$ cat config.mk
export PLATFORM = asap7
export DESIGN_NAME = sync_fifo_wr_arb
export DESIGN_NICKNAME = d
export VERILOG_FILES = /design/src/rtl/sync_fifo_wr_arb.sv
export SDC_FILE = /design/constraint.sdc
export NUM_CORES = 1
export LEC_CHECK = 0
export BUFFER_PORTS_ARGS = -buffer_cell BUFx4_ASAP7_75t_R
export CORE_UTILIZATION = 41
export CORNER = BC
export CTS_BUF_LIST = BUFx16f_ASAP7_75t_R
export CTS_CLUSTER_DIAMETER = 8
export DETAILED_ROUTE_END_ITERATION = 8
export PLACE_DENSITY = 0.85
export SLEW_MARGIN = 10
export SYNTH_ARGS = -nofsm -noshare
export SYNTH_HDL_FRONTEND = slang
export SYNTH_SLANG_ARGS = --single-unit
$ cat constraint.sdc
# times in ps, capacitances in fF
create_clock -name clk -period 240 [get_ports clk]
set_input_delay 36 -clock clk [delete_from_list [all_inputs] [get_ports clk]]
set_output_delay 36 -clock clk [all_outputs]
set_load 2 [all_outputs]
$ cat src/rtl/sync_fifo_wr_arb.sv
// sync_fifo_wr_arb: round-robin burst arbiter feeding the write port of one
// synchronous FIFO from N_REQ valid/ready/last producers. A granted owner keeps
// the port until it sends last, hits MAX_BURST beats, or drops valid, so bursts
// land contiguously in the FIFO. Accepted beats reach fifo_wen/fifo_wdata in the
// same cycle.
// Optional: define SYNC_FIFO_WR_ARB_STATS_EN to add the stall_cnt output.
module sync_fifo_wr_arb #(
  parameter int  N_REQ     = 4,
  parameter int  MAX_BURST = 4,
  parameter type T         = logic [31:0]
) (
  input  logic                       clk,
  input  logic                       rst,
  input  logic [N_REQ-1:0]           req_valid,
  input  logic [N_REQ-1:0]           req_last,
  input  T                           req_data [N_REQ],
  output logic [N_REQ-1:0]           req_ready,
  input  logic                       fifo_full,
  output logic                       fifo_wen,
  output T                           fifo_wdata,
  output logic [$clog2(N_REQ)-1:0]   grant_id,
  output logic                       busy
`ifdef SYNC_FIFO_WR_ARB_STATS_EN
  ,
  output logic [15:0]                stall_cnt
`endif
);

  localparam int IW = $clog2(N_REQ);
  localparam int PW = IW + 1;              // one spare bit so wrap is a plain compare
  localparam int CW = $clog2(MAX_BURST) + 1;

  typedef enum logic {IDLE, BURST} state_t;

  state_t          state_q, state_d;
  logic [IW-1:0]   rr_ptr_q, rr_ptr_d;
  logic [IW-1:0]   grant_q, grant_d;
  logic [CW-1:0]   beat_cnt_q, beat_cnt_d;

  logic            rr_found;
  logic [IW-1:0]   rr_sel;
  logic [PW-1:0]   idx_w;
  logic [IW-1:0]   sel_idx;

  // owner+1 with wrap to 0; works for non-power-of-2 N_REQ
  function automatic logic [IW-1:0] inc_idx(input logic [IW-1:0] i);
    logic [PW-1:0] t;
    t = {1'b0, i} + PW'(1);
    if (t >= PW'(N_REQ)) t = '0;
    return t[IW-1:0];
  endfunction

  // round-robin search: first valid index starting at rr_ptr, wrapping mod N_REQ
  always_comb begin
    rr_found = 1'b0;
    rr_sel   = rr_ptr_q;
    idx_w    = '0;
    for (int k = 0; k < N_REQ; k++) begin
      idx_w = {1'b0, rr_ptr_q} + PW'(k);
      if (idx_w >= PW'(N_REQ)) idx_w = idx_w - PW'(N_REQ);
      if (!rr_found && req_valid[idx_w[IW-1:0]]) begin
        rr_found = 1'b1;
        rr_sel   = idx_w[IW-1:0];
      end
    end
  end

  // only the owner is eligible mid-burst; otherwise the round-robin pick
  assign sel_idx    = (state_q == BURST) ? grant_q : rr_sel;
  assign fifo_wdata = req_data[sel_idx];
  assign fifo_wen   = |(req_valid & req_ready);
  assign grant_id   = grant_q;
  assign busy       = (state_q == BURST);

  // next-state, handshake and pointer update; full or reset freezes everything
  always_comb begin
    state_d    = state_q;
    rr_ptr_d   = rr_ptr_q;
    grant_d    = grant_q;
    beat_cnt_d = beat_cnt_q;
    req_ready  = '0;
    if (!rst && !fifo_full) begin
      case (state_q)
        IDLE: begin
          if (rr_found) begin
            req_ready[rr_sel] = 1'b1;
            grant_d           = rr_sel;
            if (req_last[rr_sel] || MAX_BURST == 1) begin
              rr_ptr_d = inc_idx(rr_sel);
            end else begin
              state_d    = BURST;
              beat_cnt_d = CW'(1);
            end
          end
        end
        BURST: begin
          if (req_valid[grant_q]) begin
            req_ready[grant_q] = 1'b1;
            if (req_last[grant_q] || (beat_cnt_q + CW'(1) == CW'(MAX_BURST))) begin
              state_d    = IDLE;
              beat_cnt_d = '0;
              rr_ptr_d   = inc_idx(grant_q);
            end else begin
              beat_cnt_d = beat_cnt_q + CW'(1);
            end
          end else begin
            // bubble from the owner: give the port up rather than stall others
            state_d    = IDLE;
            beat_cnt_d = '0;
            rr_ptr_d   = inc_idx(grant_q);
          end
        end
        default: state_d = IDLE;
      endcase
    end
  end

  // state registers
  always_ff @(posedge clk or posedge rst) begin
    if (rst) begin
      state_q    <= IDLE;
      rr_ptr_q   <= '0;
      grant_q    <= '0;
      beat_cnt_q <= '0;
    end else begin
      state_q    <= state_d;
      rr_ptr_q   <= rr_ptr_d;
      grant_q    <= grant_d;
      beat_cnt_q <= beat_cnt_d;
    end
  end

`ifdef SYNC_FIFO_WR_ARB_STATS_EN
  logic [15:0] stall_cnt_q, stall_cnt_d;

  // saturating count of cycles where someone wants to write but the FIFO is full
  always_comb begin
    stall_cnt_d = stall_cnt_q;
    if (|req_valid && fifo_full && stall_cnt_q != 16'hFFFF)
      stall_cnt_d = stall_cnt_q + 16'd1;
  end

  // stall counter register
  always_ff @(posedge clk or posedge rst) begin
    if (rst) stall_cnt_q <= '0;
    else     stall_cnt_q <= stall_cnt_d;
  end

  assign stall_cnt = stall_cnt_q;
`endif

endmodule

$ cat asap7_excerpts/config.mk
# From asap7/config.mk (excerpt)
# A value set with ?= is a default, which the design's own settings replace.
export DONT_USE_CELLS          = *x1p*_ASAP7* *xp*_ASAP7*
export DONT_USE_CELLS          += SDF* ICG*
export MIN_ROUTING_LAYER       ?= M2
export MIN_CLK_ROUTING_LAYER   ?= M4
export MAX_ROUTING_LAYER       ?= M7
$ cat asap7_excerpts/tech.lef
# From asap7/lef/asap7_tech_1x_201209.lef (excerpt)
LAYER M1
  TYPE ROUTING ;
  DIRECTION VERTICAL ;
  PITCH 0.036 ;
  WIDTH 0.018 ;
END M1
LAYER M2
  TYPE ROUTING ;
  DIRECTION HORIZONTAL ;
  WIDTH 0.018 ;
  PITCH 0.045 0.036 ;
END M2
LAYER M3
  TYPE ROUTING ;
  DIRECTION VERTICAL ;
  PITCH 0.036 ;
  WIDTH 0.018 ;
END M3
LAYER M4
  TYPE ROUTING ;
  DIRECTION HORIZONTAL ;
  PITCH 0.048 ;
  WIDTH 0.024 ;
END M4
LAYER M5
  TYPE ROUTING ;
  DIRECTION VERTICAL ;
  PITCH 0.048 ;
  WIDTH 0.024 ;
END M5
LAYER M6
  TYPE ROUTING ;
  DIRECTION HORIZONTAL ;
  PITCH 0.064 ;
  WIDTH 0.032 ;
END M6
LAYER M7
  TYPE ROUTING ;
  DIRECTION VERTICAL ;
  PITCH 0.064 ;
  WIDTH 0.032 ;
  TYPE ROUTING ;
  DIRECTION VERTICAL ;
END M7
# From asap7/lef/asap7sc7p5t_28_R_1x_220121a.lef (excerpt)
SITE asap7sc7p5t
  CLASS CORE ;
  SIZE 0.054 BY 0.270 ;
END asap7sc7p5t
$ cat asap7_excerpts/setRC.tcl
# From asap7/setRC.tcl (excerpt)
# Resistance in kohm and capacitance in fF, per um of wire. Final timing uses extracted values instead.
set_layer_rc -layer M2 -resistance 4.62311E-02 -capacitance 1.84542E-01
set_layer_rc -layer M3 -resistance 3.63251E-02 -capacitance 1.53955E-01
set_layer_rc -layer M4 -resistance 2.03083E-02 -capacitance 1.89434E-01
set_layer_rc -layer M5 -resistance 1.93005E-02 -capacitance 1.71593E-01
set_layer_rc -layer M6 -resistance 1.18619E-02 -capacitance 1.76146E-01
set_layer_rc -layer M7 -resistance 1.25311E-02 -capacitance 1.47030E-01
set_wire_rc -signal -resistance 3.23151E-02 -capacitance 1.73323E-01
set_wire_rc -clock -resistance 5.13971E-02 -capacitance 1.44549E-01
$ cat asap7_excerpts/cells.lib
/* Parts of the Liberty data used for synthesis and timing (excerpt, values as in the source). It
   holds, for a selection of cell families, the type with the most instances after synthesis. Some
   cells of the worst setup path after synthesis are included. Delay tables are given for some arcs
   of that path, cut to the rows and columns near its slews and loads. Units and nominal conditions,
   the same in each file, are given once. Everything else is left out. */
/* asap7/lib/NLDM/asap7sc7p5t_AO_RVT_FF_nldm_211120.lib.gz */
library (asap7sc7p5t_AO_RVT_FF_nldm_211120) {
  delay_model : table_lookup;
  capacitive_load_unit (1,ff);
  leakage_power_unit : "1pW";
  time_unit : "1ps";
  voltage_unit : "1V";
  nom_temperature : 0;
  nom_voltage : 0.77;
  operating_conditions (PVT_0P77V_0C) {
    process : 1;
    temperature : 0;
    voltage : 0.77;
  }
  lu_table_template (delay_template_7x7_x1) {
    variable_1 : input_net_transition;
    variable_2 : total_output_net_capacitance;
  }
  cell (AO21x1_ASAP7_75t_R) {
    area : 0.08748;
    leakage_power () {
      value : 82.0151;
    }
    pin (Y) {
      direction : output;
      function : "(A1 * A2) + (B)";
      timing () {
        related_pin : "A2";
        timing_sense : positive_unate;
        timing_type : combinational;
        cell_fall (delay_template_7x7_x1) {
          index_1 ("5, 10");
          index_2 ("0.72, 1.44, 2.88");
          values ( \
            "13.5205, 15.6911, 19.4653", \
            "14.8948, 17.0571, 20.8193" \
          );
        }
      }
    }
    pin (A1) {
      direction : input;
      capacitance : 0.620008;
    }
    pin (A2) {
      direction : input;
      capacitance : 0.634173;
    }
    pin (B) {
      direction : input;
      capacitance : 0.634463;
    }
  }
}
/* asap7/lib/NLDM/asap7sc7p5t_INVBUF_RVT_FF_nldm_220122.lib.gz */
library (asap7sc7p5t_INVBUF_RVT_FF_nldm_211120) {
  lu_table_template (delay_template_7x7_x1) {
    variable_1 : input_net_transition;
    variable_2 : total_output_net_capacitance;
  }
  cell (BUFx6f_ASAP7_75t_R) {
    area : 0.1458;
    pin (Y) {
      direction : output;
      function : "A";
      timing () {
        related_pin : "A";
        timing_sense : positive_unate;
        timing_type : combinational;
        cell_fall (delay_template_7x7_x1) {
          index_1 ("5, 10, 20");
          index_2 ("5.76, 11.52, 23.04");
          values ( \
            "13.293, 16.0337, 20.8956", \
            "14.9841, 17.745, 22.5971", \
            "18.0847, 20.795, 25.6444" \
          );
        }
      }
    }
    pin (A) {
      direction : input;
      capacitance : 1.33316;
    }
  }
}
/* asap7/lib/NLDM/asap7sc7p5t_OA_RVT_FF_nldm_211120.lib.gz */
library (asap7sc7p5t_OA_RVT_FF_nldm_211120) {
  cell (OA21x2_ASAP7_75t_R) {
    area : 0.10206;
    leakage_power () {
      value : 118.393;
    }
    pin (Y) {
      direction : output;
      function : "(A1 * B) + (A2 * B)";
    }
    pin (A1) {
      direction : input;
      capacitance : 0.618357;
    }
    pin (A2) {
      direction : input;
      capacitance : 0.64849;
    }
    pin (B) {
      direction : input;
      capacitance : 0.636321;
    }
  }
}
/* asap7/lib/NLDM/asap7sc7p5t_SIMPLE_RVT_FF_nldm_211120.lib.gz */
library (asap7sc7p5t_SIMPLE_RVT_FF_nldm_250407) {
  lu_table_template (delay_template_7x7) {
    variable_1 : input_net_transition;
    variable_2 : total_output_net_capacitance;
  }
  cell (AND2x2_ASAP7_75t_R) {
    area : 0.08748;
    cell_leakage_power : 91.3895;
    leakage_power () {
      value : 91.3895;
    }
    pin (Y) {
      direction : output;
      function : "(A * B)";
    }
    pin (A) {
      direction : input;
      capacitance : 0.565527;
    }
    pin (B) {
      direction : input;
      capacitance : 0.577011;
    }
  }
  cell (AND2x4_ASAP7_75t_R) {
    area : 0.1458;
    pin (Y) {
      direction : output;
      function : "(A * B)";
      timing () {
        related_pin : "B";
        timing_sense : positive_unate;
        timing_type : combinational;
        cell_fall (delay_template_7x7) {
          index_1 ("5, 10");
          index_2 ("2.88, 5.76, 11.52");
          values ( \
            "13.4097, 15.6306, 19.4285", \
            "15.0591, 17.2763, 21.0805" \
          );
        }
      }
    }
    pin (A) {
      direction : input;
      capacitance : 1.12829;
    }
    pin (B) {
      direction : input;
      capacitance : 1.0873;
    }
  }
}
/* asap7/lib/NLDM/asap7sc7p5t_SEQ_RVT_FF_nldm_220123.lib */
library (asap7sc7p5t_SEQ_RVT_FF_nldm_220123) {
  lu_table_template (delay_template_7x7) {
    variable_1 : input_net_transition;
    variable_2 : total_output_net_capacitance;
  }
  cell (DFFASRHQNx1_ASAP7_75t_R) {
    area : 0.37908;
    pin (QN) {
      direction : output;
      function : "IQN";
      timing () {
        related_pin : "CLK";
        timing_sense : non_unate;
        timing_type : rising_edge;
        cell_fall (delay_template_7x7) {
          index_1 ("5, 10");
          index_2 ("0.72, 1.44");
          values ( \
            "36.5224, 40.4407", \
            "38.0546, 41.9779" \
          );
        }
      }
    }
    pin (CLK) {
      direction : input;
      capacitance : 0.503152;
    }
    pin (D) {
      direction : input;
      capacitance : 0.623429;
    }
    pin (RESETN) {
      direction : input;
      capacitance : 0.802909;
    }
    pin (SETN) {
      direction : input;
      capacitance : 1.16446;
    }
    ff (IQN,IQNN) {
      clear : "!SETN";
      clocked_on : "CLK";
      next_state : "!D";
      preset : "!RESETN";
    }
  }
}
* After elaboration in Yosys (flattened, before gate mapping)
Cells that the tools add are included.
** Word-level totals
- Register bits :: 8
- Bits of input ports :: 139
- Output and inout port bits :: 40
- Word-level logic and storage cells :: 108
** Cells by class
- Add/subtract/negate cells :: 10
- $lt $le $gt $ge :: 15
- Equal/unequal tests :: 5
- Multiplexer cells :: 55
- Bitwise operators :: 3
- Reductions and logical operators :: 16
** Operator list (number)
- 32-bit binary-select mux with 2-bit select :: 1
- 32-bit two-way mux :: 2
- 2-bit two-way mux :: 15
- 3-bit greater-or-equal comparator (second input constant) :: 6
- 2-bit by 3-bit less-than comparator with 1-bit output (second input constant) :: 6
- 1-bit two-way mux :: 17
- 1-bit binary-select mux with 2-bit select :: 7
- 3-bit two-way mux :: 4
- 4-bit two-way mux :: 3
- 2-bit by 1-bit adder with 3-bit output (second input constant) :: 3
- 4-bit one-hot mux with 2 select lines :: 1
- 2-bit by 1-bit subtractor with 2-bit output (second input constant) :: 4
- 2-bit by 2-bit adder with 3-bit output (second input constant) :: 2
- 1-bit logical AND :: 6
- 2-bit != test (second input constant) :: 3
- 3-bit one-hot mux with 2 select lines :: 1
- 3-bit AND reduction :: 2
- 1-bit logical NOT :: 5
- 4-bit bitwise AND :: 1
- 1-bit demux with 2-bit select :: 2
- 2-bit by 1-bit greater-or-equal comparator with 1-bit output (second input constant) :: 2
- 2-bit one-hot mux with 2 select lines :: 1
- 4-bit AND reduction :: 1
- 4-bit OR reduction :: 1
- 8 further kinds :: 8

* Logic depth before layout (Yosys ltp)
- Word-level depth :: 23
- Mapped depth :: 10
- Mapped depth without buffers :: 7

* Least setup slack after synthesis
No wires, ideal clock.
- Kind :: register -> output
- Start point :: register rr_ptr_q[1]
- End point :: output fifo_wdata[10] (netlist name)
- Arrival :: 225.3 ps
- Path slack :: -21.3 ps
- Cell stages (with the launch flop) :: 11
- Path through :: DFFASRHQNx1 > BUFx4f > OR3x1 > OA211x2 > OR2x6 > AO21x1 > BUFx6f > BUFx12f > AND2x4 > OA21x2 > AO21x2
** RTL lines
- from (decl) :: RTL line 36 : logic [IW-1:0] rr_ptr_q, rr_ptr_d;
- from (signal assigned) :: RTL line 127 : rr_ptr_q <= rr_ptr_d;
- to (decl) :: RTL line 20 : output T fifo_wdata,

* Cells and area after synthesis, for the excerpt's cell types
** Cells by type
- AND2x2 :: number 80, area of all instances 6.998 µm²
- AO21x1 :: number 49, area of all instances 4.287 µm²
- OA21x2 :: number 37, area of all instances 3.776 µm²
- AND2x4 :: number 28, area of all instances 4.082 µm²
- DFFASRHQNx1 :: number 8, area of all instances 3.033 µm²
- BUFx6f :: number 3, area of all instances 0.437 µm²
- other types (28) :: number 118, area of all instances 12.160 µm²
- all cells :: number 323, area of all instances 34.773 µm²

* Cell delays on the worst setup path before layout
No wires, ideal clock.
** Launch
- Kind :: register -> output
- Launch clock arrival :: 0.0 ps
** Arc by arc
- DFFASRHQNx1 :: arc CLK->QN, transitions rise->fall, input transition 0.0 ps, load 1.09 fF, arc delay 37.0 ps, arrival at the output 37.0 ps
- BUFx4f :: arc A->Y, transitions fall->fall, input transition 16.8 ps, load 5.36 fF, arc delay 18.4 ps, arrival at the output 55.4 ps
- OR3x1 :: arc A->Y, transitions fall->fall, input transition 10.2 ps, load 0.43 fF, arc delay 18.3 ps, arrival at the output 73.7 ps
- OA211x2 :: arc B->Y, transitions fall->fall, input transition 7.1 ps, load 3.44 fF, arc delay 30.0 ps, arrival at the output 103.7 ps
- OR2x6 :: arc A->Y, transitions fall->fall, input transition 16.3 ps, load 4.61 fF, arc delay 22.8 ps, arrival at the output 126.5 ps
- AO21x1 :: arc A2->Y, transitions fall->fall, input transition 9.7 ps, load 1.33 fF, arc delay 16.6 ps, arrival at the output 143.1 ps
- BUFx6f :: arc A->Y, transitions fall->fall, input transition 10.3 ps, load 11.83 fF, arc delay 18.0 ps, arrival at the output 161.1 ps
- BUFx12f :: arc A->Y, transitions fall->fall, input transition 13.5 ps, load 10.87 fF, arc delay 16.5 ps, arrival at the output 177.5 ps
- AND2x4 :: arc B->Y, transitions fall->fall, input transition 9.2 ps, load 0.65 fF, arc delay 13.1 ps, arrival at the output 190.6 ps
- OA21x2 :: arc A2->Y, transitions fall->fall, input transition 4.4 ps, load 0.64 fF, arc delay 15.3 ps, arrival at the output 205.9 ps
- AO21x2 :: arc B->Y, transitions fall->fall, input transition 6.1 ps, load 2.00 fF, arc delay 19.4 ps, arrival at the output 225.3 ps
** End of the path
- Arrival :: 225.3 ps
- Required time :: 204.0 ps
- Path slack :: -21.3 ps

==> results_dict.tcl <==
set metrics [dict create \
    outcome "finished with violations" \
    violations "setup timing" \
    start_kind "flip-flop" \
    synth_cell_types 34 \
    async_flop_share_pct 100 \
    grt_pass1_vias 3878 \
    worst_pin_slew_ps 52.6 \
    synth-seq-area-share_pct 8.72 \
    cp_max_fo 6 \
    dr_total_vias 4000 \
    drive_gt1_share_pct 79.5 \
    regToRegSetupSlack_ps -6 \
    hold_path_class "in -> async" \
    cp-end-kind "output pin" \
    port_buffers 178 \
    synth_top_area_share_pct 20.1 \
    p_per_area_mw_per_mm2 44200 \
    max-clock-path-buffers 2 \
    cts_tree "done" \
    tns_ps -1861 \
    die_w_um 11.2 \
    viasPerCell 6.53 \
    gp_congestion 0.562 \
    dp_hpwl_um 967 \
    slew_headroom_pct 83.6 \
    diodes 0 \
    grt_pass1_wl_um 1890 \
    mostFrequentLayoutCell "BUFx4" \
    max_stage_delay_ps 43 \
    drt_iter0_drc 63 \
    postLayoutSetupSlackWorst_ps -56.1 \
    post-route-min-period_ps 296 \
    rr_startpoint "rr_ptr_q[1]$_DFFE_PP0P_" \
    grt_start_max_net_pins 21 \
    dp.cells 582 \
    yosys.area.top_type "AND2x2" \
    fmax_mhz 3380 \
    crit_end "fifo_wdata[26]" \
    grt-ovfl-total 0 \
    drv_cap 0 \
    avgSynthCellArea_um2 0.108 \
    cts_hold_buf 0 \
    yosysWarnings 1 \
    core_um2 81.8 \
    row_count 33 \
    ys.flop_type "DFFASRHQNx1" \
    stdcell_count 613 \
    dr.pass1.iters 3 \
    cp-startpoint "rr_ptr_q[1]$_DFFE_PP0P_" \
    wirelength_um 1290 \
    path_class "reg -> out" \
    critPathSlowestCell "DFFASRHQNx1" \
    finalMaxSlewViolations 0 \
    finClkSkew_ps 0.952 \
    power_leakage_uw 0.0503 \
    ant_nets 0 \
    cp.required_ps 204 \
    setup_viol 40 \
    post_drt_wl_per_cell_um 2.10 \
    hold_viol_final 0 \
    syn2layout_area_growth_pct 84.6 \
    rr_worst_depth 12 \
    initial_utilization_pct 42.5 \
    clock_latency_ps 27 \
    ys_seq_elements 8 \
    timing.final.crit_share_pct 123 \
    root_buffer "BUFx16f" \
    netlist_area_um2 34.8 \
    final_cell_mix "BUFx4, AND2x2, AND2x4" \
    fin_nets 688 \
    clk_pin_slew_ps 6 \
    design.die.area_um2 126 \
    synthCells 323 \
    htree_levels 1 \
    drc 0 \
    io_pins 179 \
    ir_drop_v 0.0148 \
    r2r_end "rr_ptr_q[0]$_DFFE_PP0P_" \
    yosys-top-cells-area "AND2x2, AO21x1, AND2x4" \
    worstPathCellList "OR3x1 > OA211x2 > OR2x6 > BUFx6f > AOI21x1 > BUFx6f > BUFx4f > AND2x2 > OA21x2 > AO21x2 > BUFx4f" \
    cts_buffers 3 \
    rsz0062_at_grt "true" \
    grt_usage_pct 11.8 \
    die_y_um 11.2 \
    cp.arrival_ps 260 \
    hold_slack_ps 27.6 \
    cts.sinks 8 \
]
## kinds of logic (layout without fill, tap and decap cells)
logic type,Yosys count,in the layout,synth area share [%]
buf+inv,42,259,10.4
flops,8,8,8.72
other cells,1,8,0.126
xor+xnor,2,2,0.922
compound gates,139,139,41.9
simple gates,131,131,38.0
## registers in the layout, indices dropped and copies added (netlist names)
signal,flops
rr_ptr_q,2
busy,1
grant_id,2
beat_cnt_q,3
## power breakdown
group / leakage (uW) / internal (uW) / switching [uW]
Sequential: 0.000917 / 78.9 / 19.2
Combinational: 0.0484 / 1640 / 957
Clock: 0.000978 / 113 / 28.0
## critical path, delay by kind of cell, from the launching register on
kind | cells | cell delay, ps
simple gates | 3 | 57
compound gates | 4 | 69
buf+inv | 4 | 61
flops | 1 | 43
## area by class of cell
cell class / instances / area, um^2
Tap cell: 66 / 1.92
Multi-Input combinational cell: 272 / 29.7
Fill cell: 347 / 17.6
Clock buffer: 3 / 0.962
Sequential cell: 8 / 3.03
Inverter: 13 / 0.598
Tie cell: 8 / 0.350
Timing Repair Buffer: 243 / 27.7
## per-stage QoR
| step | worst slack (ps) | area, um^2 | utilization (%) | total power [uW] |
|---|---|---|---|---|
| 2_1_floorplan | -21.0 | 35.1 | - | 1570 |
| 5_1_grt | -63.5 | 64.2 | 78.5 | 2920 |
| 4_1_cts | -54.0 | 62.4 | 76.3 | 2720 |
| 3_5_place_dp | -33.8 | 55.8 | 68.2 | 2110 |
| 3_3_place_gp | -31.5 | 55.8 | 68.2 | 2090 |
| 6_report | -56.1 | 64.2 | 78.5 | 2830 |
## synth_stat cells (2+ instances only)
cell type    count
INVx1           13
OR3x1            3
AO22x1           2
AND2x2          80
BUFx12f          3
NAND2x1          6
BUFx6f           3
AND3x1           6
OA22x2           2
OR4x1            2
AOI22x1          3
AND2x4          28
AO211x2          2
AO21x2          28
BUFx2           16
DFFASRHQNx1      8
AO32x1           5
AO21x1          49
NOR2x1           5
BUFx3            6
OA21x2          37
AOI21x1          4
## worst min path at each step
| stage | start | endpoint | slack [ps] |
|---|---|---|---|
| floorplan | rst | beat_cnt_q[0]$_DFFE_PP0P_ | 33 |
| global placement | beat_cnt_q[2]$_DFFE_PP0P_ | beat_cnt_q[2]$_DFFE_PP0P_ | 37 |
| detailed placement | beat_cnt_q[2]$_DFFE_PP0P_ | beat_cnt_q[2]$_DFFE_PP0P_ | 38 |
| CTS | rst | beat_cnt_q[2]$_DFFE_PP0P_ | 26 |
| global route | rst | grant_id[1]$_DFFE_PP0P_ | 28 |
| finish | rst | beat_cnt_q[1]$_DFFE_PP0P_ | 28 |
## metal layers
metal / routed length, um / up-vias / GRT usage [%] / part of all wire (%)
M1: - / 1547 / - / -
M2: 384 / 2015 / 24.2 / 30
M3: 617 / 335 / 25.1 / 48
M4: 201 / 103 / 3.62 / 16
M5: 86 / 0 / 4.02 / 6.7
M6: 0 / 0 / 0 / 0
M7: 0 / - / 0 / 0
## repair_timing
action | 4_1_cts | 5_1_grt
resized for setup | 104 | 27
endpoints found under the setup margin | 37 | 43
pin swaps | 23 | 17
cloned | 8 | 3
setup buffers | 13 | 4
(Power assumes the default switching activity.)
